`config.mk`:
```
export PLATFORM = ihp-sg13g2
export DESIGN_NAME = t_counter_flat
export DESIGN_NICKNAME = d
export VERILOG_FILES = /design/src/rtl/t_counter_pkg.sv /design/src/rtl/t_counter_if.sv /design/src/rtl/t_counter_tff.sv /design/src/rtl/t_counter.sv /design/src/flat_wrapper.sv
export SDC_FILE = /design/constraint.sdc
export NUM_CORES = 1
export LEC_CHECK = 0
export BUFFER_PORTS_ARGS = -buffer_cell sg13g2_buf_2
export CAP_MARGIN = 30
export CELL_PAD_IN_SITES_DETAIL_PLACEMENT = 0
export CELL_PAD_IN_SITES_GLOBAL_PLACEMENT = 1
export CORE_AREA = 20 20 83 86
export CTS_CLUSTER_SIZE = 5
export DETAILED_ROUTE_END_ITERATION = 10
export DIE_AREA = 0 0 103 106
export GPL_TIMING_DRIVEN = 1
export MAX_ROUTING_LAYER = Metal4
export PLACE_DENSITY_LB_ADDON = 0.1
export SLEW_MARGIN = 20
export SYNTH_ARGS = -nofsm -noshare
export SYNTH_HDL_FRONTEND = slang
export SYNTH_SLANG_ARGS = --single-unit
```
`constraint.sdc`:
```
create_clock -name CLK -period 1.9 [get_ports CLK]
set_input_delay 0.285 -clock CLK [delete_from_list [all_inputs] [get_ports CLK]]
set_output_delay 0.285 -clock CLK [all_outputs]
set_load 0.02 [all_outputs]
```
`src/rtl/t_counter_pkg.sv`:
```
// Shared types and the next-count rule for the modulo up/down T flip-flop counter.
package t_counter_pkg;

  localparam int MAX_W = 16;

  typedef logic [MAX_W-1:0] cnt_t;

  typedef enum logic {
    DIR_DOWN = 1'b0,
    DIR_UP   = 1'b1
  } dir_e;

  // Out-of-range values (q > last) wrap to 0 going up and to last going down.
  function automatic cnt_t next_count(input cnt_t q, input logic up, input cnt_t last);
    if (up == DIR_UP)
      return (q < last) ? q + cnt_t'(1) : '0;
    else
      return ((q == '0) || (q > last)) ? last : q - cnt_t'(1);
  endfunction

endpackage

```
`src/rtl/t_counter_if.sv`:
```
// Control/data bundle of the counter: load/count controls in, registered count and carry out.
interface t_counter_if #(
  parameter int WIDTH = 4
) ();
  logic             EN;
  logic             UP;
  logic             LOAD;
  logic [WIDTH-1:0] D;
  logic [WIDTH-1:0] Q;
  logic [WIDTH-1:0] not_Q;
  logic             TC;

  modport master (output EN, UP, LOAD, D, input Q, not_Q, TC);
  modport slave  (input EN, UP, LOAD, D, output Q, not_Q, TC);
endinterface

```
`src/rtl/t_counter_tff.sv`:
```
// Rising-edge T flip-flop with synchronous reset and parallel load (RST > LD > T).
module t_ff (
  input  logic CLK,
  input  logic RST,
  input  logic T,
  input  logic LD,
  input  logic LD_VAL,
  output logic Q,
  output logic not_Q
);
  logic r_q;
  logic r_nq;

  // The complement is its own register so not_Q never sees an inverter glitch.
  always_ff @(posedge CLK) begin
    if (RST) begin
      r_q  <= 1'b0;
      r_nq <= 1'b1;
    end else if (LD) begin
      r_q  <= LD_VAL;
      r_nq <= ~LD_VAL;
    end else if (T) begin
      r_q  <= ~r_q;
      r_nq <= ~r_nq;
    end
  end

  assign Q     = r_q;
  assign not_Q = r_nq;
endmodule

```
`src/rtl/t_counter.sv`:
```
// Synchronous modulo-MOD up/down counter built from one T flip-flop per bit, with cascadable TC.
module t_counter
  import t_counter_pkg::*;
#(
  parameter int WIDTH = 4,
  parameter int MOD   = 10
) (
  input  logic    CLK,
  input  logic    RST,
  t_counter_if.slave bus
);
  localparam logic [WIDTH-1:0] LAST = WIDTH'(MOD - 1);

  generate
    if ((WIDTH < 1) || (WIDTH > MAX_W) || (MOD < 2) || (MOD > (1 << WIDTH))) begin : g_bad_param
      $error("t_counter: illegal WIDTH/MOD combination");
    end
  endgenerate

  logic [WIDTH-1:0] w_q;
  logic [WIDTH-1:0] w_nq;
  logic [WIDTH-1:0] w_next;
  logic [WIDTH-1:0] w_t;
  logic             w_at_end;

  assign w_next = WIDTH'(next_count(cnt_t'(w_q), bus.UP, cnt_t'(LAST)));

  // Toggle exactly the bits that differ between the current and next count.
  assign w_t = bus.EN ? (w_q ^ w_next) : '0;

  genvar i;
  generate
    for (i = 0; i < WIDTH; i++) begin : g_bit
      t_ff u_ff (
        .CLK    (CLK),
        .RST    (RST),
        .T      (w_t[i]),
        .LD     (bus.LOAD),
        .LD_VAL (bus.D[i]),
        .Q      (w_q[i]),
        .not_Q  (w_nq[i])
      );
    end
  endgenerate

  assign w_at_end  = bus.UP ? (w_q == LAST) : (w_q == '0);
  assign bus.TC    = ~RST & bus.EN & ~bus.LOAD & w_at_end;
  assign bus.Q     = w_q;
  assign bus.not_Q = w_nq;
endmodule
```
`src/flat_wrapper.sv`:
```
// flat-port wrapper written by rule: the top's interface ports become plain ports
module t_counter_flat import t_counter_pkg::*;
#(
  parameter int WIDTH = 4,
  parameter int MOD   = 10
)
  (CLK, RST, bus_EN, bus_UP, bus_LOAD, bus_D, bus_Q, bus_not_Q, bus_TC);
  t_counter_if #(.WIDTH(WIDTH)) bus_i ();
  input  logic CLK;
  input  logic RST;
  input wire logic [$bits(bus_i.EN)-1:0] bus_EN;
  input wire logic [$bits(bus_i.UP)-1:0] bus_UP;
  input wire logic [$bits(bus_i.LOAD)-1:0] bus_LOAD;
  input wire logic [$bits(bus_i.D)-1:0] bus_D;
  output wire logic [$bits(bus_i.Q)-1:0] bus_Q;
  output wire logic [$bits(bus_i.not_Q)-1:0] bus_not_Q;
  output wire logic [$bits(bus_i.TC)-1:0] bus_TC;
  assign bus_i.EN = bus_EN;
  assign bus_i.UP = bus_UP;
  assign bus_i.LOAD = bus_LOAD;
  assign bus_i.D = bus_D;
  assign bus_Q = bus_i.Q;
  assign bus_not_Q = bus_i.not_Q;
  assign bus_TC = bus_i.TC;
  t_counter #(.WIDTH(WIDTH), .MOD(MOD)) u_core (.CLK(CLK), .RST(RST), .bus(bus_i));
endmodule
```
==> results of run 1 <==
-- final cells by class --
cell class / instances / area (µm²)
Sequential cell: 8 / 392
Fill cell: 284 / 2480
Clock buffer: 3 / 27.2
Timing Repair Buffer: 22 / 191
Multi-Input combinational cell: 56 / 599
Tie cell: 8 / 58.1
Inverter: 5 / 27.2
-- cells by family (layout without fill, tap and decap cells) --
logic type | after synthesis | in the layout
compound gates | 21 | 21
buf+inv | 15 | 30
xor+xnor | 5 | 5
other cells | 1 | 8
flops | 8 | 8
simple gates | 30 | 30
-- cell usage after synthesis (2+ instances only) --
| master | count | area [µm²] |
|---|---|---|
| xor2_1 | 2 | 29.0 |
| inv_1 | 5 | 27.2 |
| and2_1 | 3 | 27.2 |
| nor2_1 | 7 | 50.8 |
| a21oi_1 | 5 | 45.4 |
| buf_1 | 8 | 58.1 |
| a21o_1 | 2 | 25.4 |
| a221oi_1 | 3 | 43.5 |
| or4_1 | 2 | 29.0 |
| o21ai_1 | 6 | 54.4 |
| dfrbpq_1 | 8 | 392 |
| a22oi_1 | 4 | 43.4 |
| xnor2_1 | 3 | 43.5 |
| and3_1 | 3 | 38.1 |
| nand2_1 | 3 | 21.8 |
| nand4_1 | 2 | 21.8 |
| nand3_1 | 3 | 27.2 |
| nor4_1 | 2 | 21.8 |
-- stage by stage --
stage / instance area, µm² / hold WS [ns] / utilization (%) / total power [µW] / std cells
3_3_place_gp: 1270 / 0.366 / 33.6 / 336 / 99
5_1_grt: 1290 / 0.278 / 34.3 / 428 / 102
2_1_floorplan: 1200 / 0.322 / - / 318 / 87
3_5_place_dp: 1270 / 0.364 / 33.6 / 336 / 99
4_1_cts: 1290 / 0.285 / 34.3 / 407 / 102
6_report: 1290 / 0.283 / 34.3 / 402 / 102
-- flip-flops by register name, indices dropped and copies added (netlist names) --
signal	cells
u_core.g_bit.u_ff.Q	4
u_core.g_bit.u_ff.not_Q	4
-- layer usage --
layer   part of all wire [%]  vias up  track usage (%)  wire length, µm
Metal4                   1.9        0                0               42
Metal3                    47        8             4.94             1030
Metal1                     -      322                -                -
Metal2                    51      256             7.86             1130
Metal5                     0        -                -                0
-- path summary, 6_finish.rpt --
path | from | endpoint
worst max-delay path | u_core.g_bit[0].u_ff.Q | bus_TC
worst min-delay path | bus_D[2] | u_core.g_bit[2].u_ff.not_Q
worst max register to register | u_core.g_bit[3].u_ff.Q | u_core.g_bit[0].u_ff.Q
worst min register to register | u_core.g_bit[0].u_ff.not_Q | u_core.g_bit[0].u_ff.not_Q
-- power by group through the flow --
stage / registers (µW) / clock network [µW] / logic (µW)
after global routing: 246 / 84.7 / 96.9
final: 246 / 70.9 / 85.8
after floorplan: 248 / 0 / 70.2
after detailed placement: 249 / 0 / 86.8
after CTS: 246 / 74.3 / 87.0
after global placement: 249 / 0 / 87.1
-- layout by cell type (no fill, tap or decap), drive strengths merged, types with 3 or more instances in the layout --
master | Yosys | routed
xnor2 | 3 | 3
buf | 10 | 25
inv | 5 | 5
a21oi | 6 | 6
nor2 | 7 | 7
nand3 | 3 | 3
tiehi | 1 | 8
nand2 | 3 | 3
o21ai | 6 | 6
a22oi | 4 | 4
and3 | 3 | 3
a221oi | 3 | 3
and2 | 3 | 3
dfrbpq | 8 | 8
==> out/metrics.csv, run 1 <==
stage;metric;value;unit
clock_network;Root Buffer Master;buf_2;
power_and_ir_drop;Switching Share;24.3;%
synthesis;YS warnings;1;
clock_network;Post-CTS Repair Setup Buffers;0;
power_and_ir_drop;Internal;304;µW
setup_path;delay-heaviest family, CP;buffers and inverters;
placed_design;Port Buffers;17;
power_and_ir_drop;Combinational Power Share;21.3;%
sta;max_slew headroom;89.8;%
synthesis;synthesized flop and latch total;8;
drt;Avg Vias per Cell;5.75;
synthesis;Avg Cell Area, Syn;14.4;µm²
setup_path;Setup crit end kind;output pin;
synthesis;Synth Instances;80;
clock_network;CTS max path bufs;2;
synthesis;XOR/XNOR Fraction of Synth Area;6.30;%
grt;Total GRT Usage;4.34;%
setup_path;slowest stage cell, crit path;dfrbpq_1;
sta;Final period util;62.8;%
sta;crit path time final;1.19;ns
setup_path;crit path DAT;0.91;ns
synthesis;post-synth cell types;27;
setup_path;Worst Reg-to-Reg Cells;6;
sta;fmax;838;MHz
floorplan;row cnt;16;
placed_design;Placer Congestion;0.610;
drt;wire length per cell;21.6;µm
floorplan;die span in y;106;µm
drt;DR iter-0 viols;32;
clock_network;clock tree from TritonCTS;built;
synthesis;fraction of the mapped netlist area in compound gates;19.7;%
run;max-cap viol count;0;
setup_path;crit-path cells;buf_1 > or3_2 > a21oi_1 > buf_2;
placed_design;Setup WS pre-CTS;0.724;ns
drt;Post-DRT Antenna Nets;0;
sta;setup TNS;0;ns
placed_design;Post-DP HPWL;1830;µm
grt;total congestion overflow;0;
drt;Vias;586;
floorplan;area of the core;0.00377;mm²
power_and_ir_drop;Psw;97.7;µW
synthesis;top_reg_cell synth;dfrbpq_1;
synthesis;Seq/Total Area, Yosys;34.0;%
clock_network;Reg clk slew, reported paths;0.06;ns
final_layout;Nets;113;
setup_path;crit start category;register;
power_and_ir_drop;Sequential Power Share;61.0;%
clock_network;Post-CTS Hold Buffers;0;
setup_path;reg-to-reg setup timing slack;0.78;ns
final_layout;diode count;0;
floorplan;Ports;18;
final_layout;proportion of layout cells with a drive suffix above 1;22.5;%
clock_network;Num CTS Buffers;3;
grt;number of global-route vias before repair;607;
setup_path;critical path required time;1.62;ns
floorplan;initial core utilization;30.5;%
grt;largest net degree at the start of global routing;9;
floorplan;DIE AREA;0.0109;mm²
power_and_ir_drop;Pwr Density;311;mW/mm²
drt;number of remaining DRC errors;0;
floorplan;number of well taps;0;
hold_path;Hold Path Class;in2reg;
synthesis;largest family of logic cells by synthesized area;simple AND/OR/NAND/NOR gates;
sta;Slew Viols, Final;0;
sta;setup repair after global routing missed its margin;no;
power_and_ir_drop;Clk pwr share;17.6;%
clock_network;# clock sinks;8;
setup_path;critical path depth;4;
setup_path;worst path bufs/invs;2;
synthesis;Mapped Area;0.00115;mm²
sta;worst slew pin tran;0.255;ns
sta;Setup WS post-layout;0.707;ns
hold_path;Worst Hold Depth;2;
outcome;status;complete, no violations;
sta;clock skew;0.00812;ns
setup_path;kind of critical path;reg2out;
sta;endpoints failing setup;0;
setup_path;Crit Path Max Fanout;8;
power_and_ir_drop;Max rail drop VDD;1.44;mV
sta;Hold Vio Cnt, Final;0;
clock_network;Worst-Skew Late Latency;0.16;ns
clock_network;CTS H-tree depth;1;
final_layout;area delta synth->final;12.3;%
power_and_ir_drop;Leak;0.153;µW
drt;final wirelength;2200;µm
clock_network;post-CTS resize count;0;
drt;Initial DRT Pass Iterations;4;
synthesis;mux share of post-synthesis cell area;0;%
grt;first-pass GRT wire length;3570;µm
sta;max-fanout violation count;0;
synthesis;simple-gate area share of the yosys netlist;26.0;%
setup_path;Crit path largest cell delay;0.21;ns
grt;initial antenna violation count;0;
floorplan;DIE WIDTH;103;µm
No activity file was read; power rests on OpenSTA's default activity.
==> run 2, diff against run 1 <==
- clock period: 1.9 -> 1.05 ns (I/O delays scaled with it)
==> out/metrics.csv, run 2 (synthesis results as in run 1) <==
stage;metric;value;unit
placed_design;Port Buffers;17;
setup_path;kind of critical path;reg2out;
final_layout;diode count;0;
hold_path;min-delay src;bus_D[2];
clock_network;Root Buffer Master;buf_2;
grt;total congestion overflow;0;
sta;endpoints failing setup;0;
final_layout;most common cell after layout, fill and taps aside;buf_2;
sta;Final period util;95.0;%
floorplan;row cnt;16;
final_layout;commonest cells after routing, fill and taps aside;buf_2 (21), buf_1 (10), tiehi (8);
floorplan;DIE WIDTH;103;µm
clock_network;Num CTS Buffers;3;
setup_path;crit-path cells;buf_8 > or3_2 > a21oi_1 > buf_2;
setup_path;Critical Path Sink;bus_TC;
drt;number of remaining DRC errors;0;
sta;max-fanout violation count;0;
sta;clock skew;0.00361;ns
drt;routed wl Metal4;9;µm
grt;initial antenna violation count;0;
floorplan;number of well taps;0;
placed_design;Placer Congestion;0.600;
outcome;status;complete, no violations;
floorplan;area of the core;0.00377;mm²
sta;fmax;1000;MHz
setup_path;worst path bufs/invs;2;
placed_design;# placed instances;102;
setup_path;crit start category;register;
setup_path;critical path required time;0.89;ns
clock_network;Worst-Skew Late Latency;0.15;ns
floorplan;die span in y;106;µm
setup_path;Worst Reg-to-Reg Cells;6;
drt;Post-DRT Antenna Nets;0;
final_layout;Nets;120;
drt;DR iter-0 viols;28;
drt;wire length per cell;22.3;µm
setup_path;Setup crit end kind;output pin;
setup_path;Crit Path Max Fanout;6;
clock_network;CTS max path bufs;2;
floorplan;initial core utilization;30.5;%
final_layout;Post-Layout Cell Count;109;
clock_network;CTS H-tree depth;1;
clock_network;Reg clk slew, reported paths;0.05;ns
drt;Metal3 Wirelength;1180;µm
run;max-cap viol count;0;
setup_path;crit path DAT;0.84;ns
power_and_ir_drop;Max rail drop VDD;3.89;mV
sta;crit path time final;0.997;ns
setup_path;R2R Path End;u_core.g_bit[0].u_ff.not_Q;
final_layout;utilization after layout;36.7;%
sta;worst slew pin tran;0.233;ns
drt;final wirelength;2430;µm
setup_path;Worst R2R Start;u_core.g_bit[0].u_ff.Q;
floorplan;DIE AREA;0.0109;mm²
setup_path;slowest stage cell, crit path;dfrbpq_2;
grt;number of global-route vias before repair;658;
final_layout;area delta synth->final;20.2;%
grt;Total GRT Usage;4.51;%
final_layout;proportion of layout cells with a drive suffix above 1;27.5;%
final_layout;Fill cells;275;
drt;Avg Vias per Cell;5.59;
power_and_ir_drop;Leak;0.149;µW
grt;first-pass GRT wire length;3780;µm
grt;largest net degree at the start of global routing;9;
sta;max_slew headroom;90.7;%
setup_path;Crit path largest cell delay;0.23;ns
placed_design;Post-DP HPWL;1970;µm
drt;Initial DRT Pass Iterations;4;
setup_path;reg-to-reg setup timing slack;0.06;ns
floorplan;Ports;18;
drt;Vias;609;
setup_path;Worst Setup SP;u_core.g_bit[0].u_ff.Q;
hold_path;Hold Path Class;in2reg;
sta;Slew Viols, Final;0;
power_and_ir_drop;Pwr Density;541;mW/mm²
clock_network;# clock sinks;8;
drt;Metal2 Wirelength;1240;µm
power_and_ir_drop;total power;748;µW
setup_path;critical path depth;4;
sta;setup repair after global routing missed its margin;no;
setup_path;delay-heaviest family, CP;flip-flops;
sta;Hold Vio Cnt, Final;0;
clock_network;clock tree from TritonCTS;built;
sta;setup TNS;0;ns
## run 2: what timing repair did
item / CTS / global route
pin swaps: 1 / 5
cloned: 0 / 0
endpoints found under the setup margin: 3 / 7
hold buffers: 0 / 0
setup buffers: 0 / 4
hold endpoints to repair: 0 / 0
resized for setup: 3 / 6
## run 2: layout make-up
type	count	area (µm²)	area share, %
Multi-Input combinational cell	56	615	44.4
Sequential cell	8	397	28.7
Timing Repair Buffer	29	259	18.7
Tie cell	8	58.1	4.19
Clock buffer	3	27.2	1.97
Inverter	5	27.2	1.97
## run 2: how the worst min path moves through the flow
stage	endpoint	cells past startpoint
3_5_place_dp	u_core.g_bit[2].u_ff.not_Q	2
3_3_place_gp	u_core.g_bit[2].u_ff.not_Q	2
2_1_floorplan	u_core.g_bit[2].u_ff.Q	1
6_report	u_core.g_bit[2].u_ff.not_Q	2
5_1_grt	u_core.g_bit[2].u_ff.not_Q	2
4_1_cts	u_core.g_bit[2].u_ff.not_Q	2
## run 2: layer usage
metal   global-route usage (%)  share of wire [%]  up-vias
Metal1                       -                  -      337
Metal2                    7.31                 51      268
Metal3                    5.73                 48        4
Metal4                       0               0.37        0
Metal5                       -                  0        -
## run 2: stage by stage
| stage | setup slack (ns) | instance area, µm² | hold slack, ns |
|---|---|---|---|
| after global placement | -0.0469 | 1290 | 0.317 |
| after floorplan | 0.107 | 1200 | 0.207 |
| after CTS | 0.0124 | 1320 | 0.148 |
| final | 0.0529 | 1380 | 0.152 |
| after detailed placement | -0.0324 | 1290 | 0.318 |
| after global routing | 0.0000762 | 1380 | 0.145 |
## run 2: where the power goes
group,internal (µW),switching (µW),total (µW)
Clock,56.6,68.0,125
Sequential,431,19.4,451
Combinational,78.5,94.4,173
==> run 3, diff against run 2 <==
- ABC_AREA: not set -> 1
==> out/metrics.csv, run 3 <==
stage;metric;value;unit
floorplan;area of the core;0.00377;mm²
final_layout;Seq. cell area;399;µm²
power_and_ir_drop;total power;778;µW
setup_path;kind of critical path;reg2reg;
grt;most used routing layer;Metal2;
clock_network;# clock sinks;8;
clock_network;CTS H-tree depth;1;
grt;initial antenna violation count;0;
setup_path;Crit Path Max Fanout;5;
run;max-cap viol count;0;
floorplan;DIE AREA;0.0109;mm²
final_layout;Fill cells;280;
setup_path;crit start category;register;
floorplan;DIE WIDTH;103;µm
final_layout;Post-Layout Cell Count;130;
synthesis;Synth area leaders;dfrbpq_1 (34%), nand2_1 (15%), nand3_1 (8.7%), buf_1 (5.7%), o21ai_1 (5.5%);
grt;total congestion overflow;0;
grt;largest net degree at the start of global routing;8;
sta;Hold Vio Cnt, Final;0;
grt;Total GRT Usage;4.53;%
synthesis;most frequent cells after synthesis;nand2_1 (23), nand3_1 (11), buf_1 (9), inv_1 (9), dfrbpq_1 (8);
clock_network;CTS max path bufs;2;
sta;worst slew pin tran;0.152;ns
drt;number of remaining DRC errors;0;
clock_network;Worst-Skew Late Latency;0.15;ns
sta;crit path time final;1.03;ns
setup_path;Setup crit end kind;register;
synthesis;post-synth top area share;34.2;%
placed_design;Port Buffers;17;
drt;DR iter-0 viols;22;
sta;max-fanout violation count;0;
floorplan;die span in y;106;µm
sta;endpoints failing setup;0;
grt;number of global-route vias before repair;691;
power_and_ir_drop;Pwr Density;532;mW/mm²
clock_network;Num CTS Buffers;3;
power_and_ir_drop;Leak;0.143;µW
sta;Final period util;97.7;%
final_layout;Nets;141;
synthesis;Mapped Area;0.00114;mm²
grt;Metal4 Track Usage GR;0;%
synthesis;Synth Instances;97;
sta;fmax;974;MHz
grt;Metal3 Use GR;5.56;%
placed_design;Placer Congestion;0.612;
drt;final wirelength;2410;µm
floorplan;row cnt;16;
synthesis;top cell type by total area after synthesis;dfrbpq_1;
grt;first-pass GRT wire length;3790;µm
placed_design;Placed Area;0.00132;mm²
drt;Avg Vias per Cell;5.08;
floorplan;Ports;18;
final_layout;fin area;0.00146;mm²
clock_network;Reg clk slew, reported paths;0.04;ns
sta;setup repair after global routing missed its margin;yes;
placed_design;Post-DP HPWL;1950;µm
hold_path;Hold Path Class;in2reg;
drt;wire length per cell;18.6;µm
setup_path;crit path DAT;1.06;ns
synthesis;Avg Cell Area, Syn;11.8;µm²
floorplan;number of well taps;0;
placed_design;# placed instances;117;
clock_network;Root Buffer Master;buf_2;
final_layout;proportion of layout cells with a drive suffix above 1;30.8;%
drt;Post-DRT Antenna Nets;0;
drt;Initial DRT Pass Iterations;4;
floorplan;initial core utilization;30.3;%
synthesis;Seq/Total Area, Yosys;34.2;%
outcome;status;complete, no violations;
sta;Slew Viols, Final;0;
grt;Metal2 Usage GRT;7.63;%
synthesis;post-synth cell types;20;
synthesis;top_reg_cell synth;dfrbpq_1;
final_layout;area of the multi-input gates;628;µm²
power_and_ir_drop;Max rail drop VDD;3.82;mV
setup_path;critical path required time;1.08;ns
synthesis;synthesized flop and latch total;8;
synthesis;YS warnings;1;
sta;max_slew headroom;93.9;%
sta;clock skew;0.00568;ns
sta;final hold slack;0.159;ns
drt;Vias;661;
final_layout;most common cell after layout, fill and taps aside;buf_2;
synthesis;most common cell in the synthesized netlist;nand2_1;
final_layout;area delta synth->final;27.7;%
clock_network;clock tree from TritonCTS;built;
final_layout;diode count;0;
final_layout;commonest cells after routing, fill and taps aside;buf_2 (22), nand2_1 (21), buf_1 (13);
[run 3: through the flow]
step	utilization, %	TNS (ns)	setup slack, ns
after CTS	36.7	0	0.000524
after detailed placement	35.0	0	0.0156
after global routing	38.8	-0.187	-0.0600
after global placement	35.0	0	0.0390
final	38.8	0	0.0238
after floorplan	-	0	0.124
[run 3: what timing repair did]
action | in CTS | in global routing
gates cloned | 0 | 0
hold buffers | 0 | 0
pin swaps | 0 | 2
setup buffers | 4 | 6
setup endpoints to repair | 1 | 6
gates resized for setup | 4 | 7
[run 3: layout make-up]
| class | instances | share of cell area [%] |
|---|---|---|
| multi-input cells | 67 | 42.9 |
| clock buffers | 3 | 1.86 |
| repair buffers | 32 | 18.2 |
| flip-flops and latches | 8 | 27.3 |
| tie cells | 8 | 3.97 |
| inverters | 12 | 5.71 |
[run 3: critical path: stages, from the launching register on]
cell	delay, ns
dfrbpq_2	0.22
buf_2	0.09
xnor2_1	0.09
nor2_1	0.06
nor2b_2	0.07
nand2_2	0.06
nand2_2	0.03
nand3_1	0.12
a21oi_1	0.10
nand2_1	0.05
[run 3: logic make-up after synthesis]
family | share of synthesized area [%]
and+or+nand+nor | 36.0
buffers and inverters | 12.8
AOI/OAI and AO/OA | 11.2
DFF | 34.2
xor gates and xnor gates | 5.07
other | 0.634
[run 3: worst paths after layout]
path | startpoint | endpoint | slack (ns) | cells past startpoint
max | u_core.g_bit[1].u_ff.Q | u_core.g_bit[1].u_ff.not_Q | 0.02 | 9
min | RST | u_core.g_bit[1].u_ff.Q | 0.16 | 2
max reg2reg | u_core.g_bit[1].u_ff.Q | u_core.g_bit[1].u_ff.not_Q | 0.02 | 9
min reg2reg | u_core.g_bit[0].u_ff.not_Q | u_core.g_bit[0].u_ff.not_Q | 0.32 | 2
[run 3: per-layer routing]
metal / up-vias / routed length [µm]
Metal3: 3 / 1140
Metal1: 370 / -
Metal2: 288 / 1250
Metal5: - / 0
Metal4: 0 / 12
[run 3: where the power goes]
part           switching (µW)  internal (µW)
registers                15.8            435
logic                     120           86.2
clock network            64.6           56.5
total                     201            578
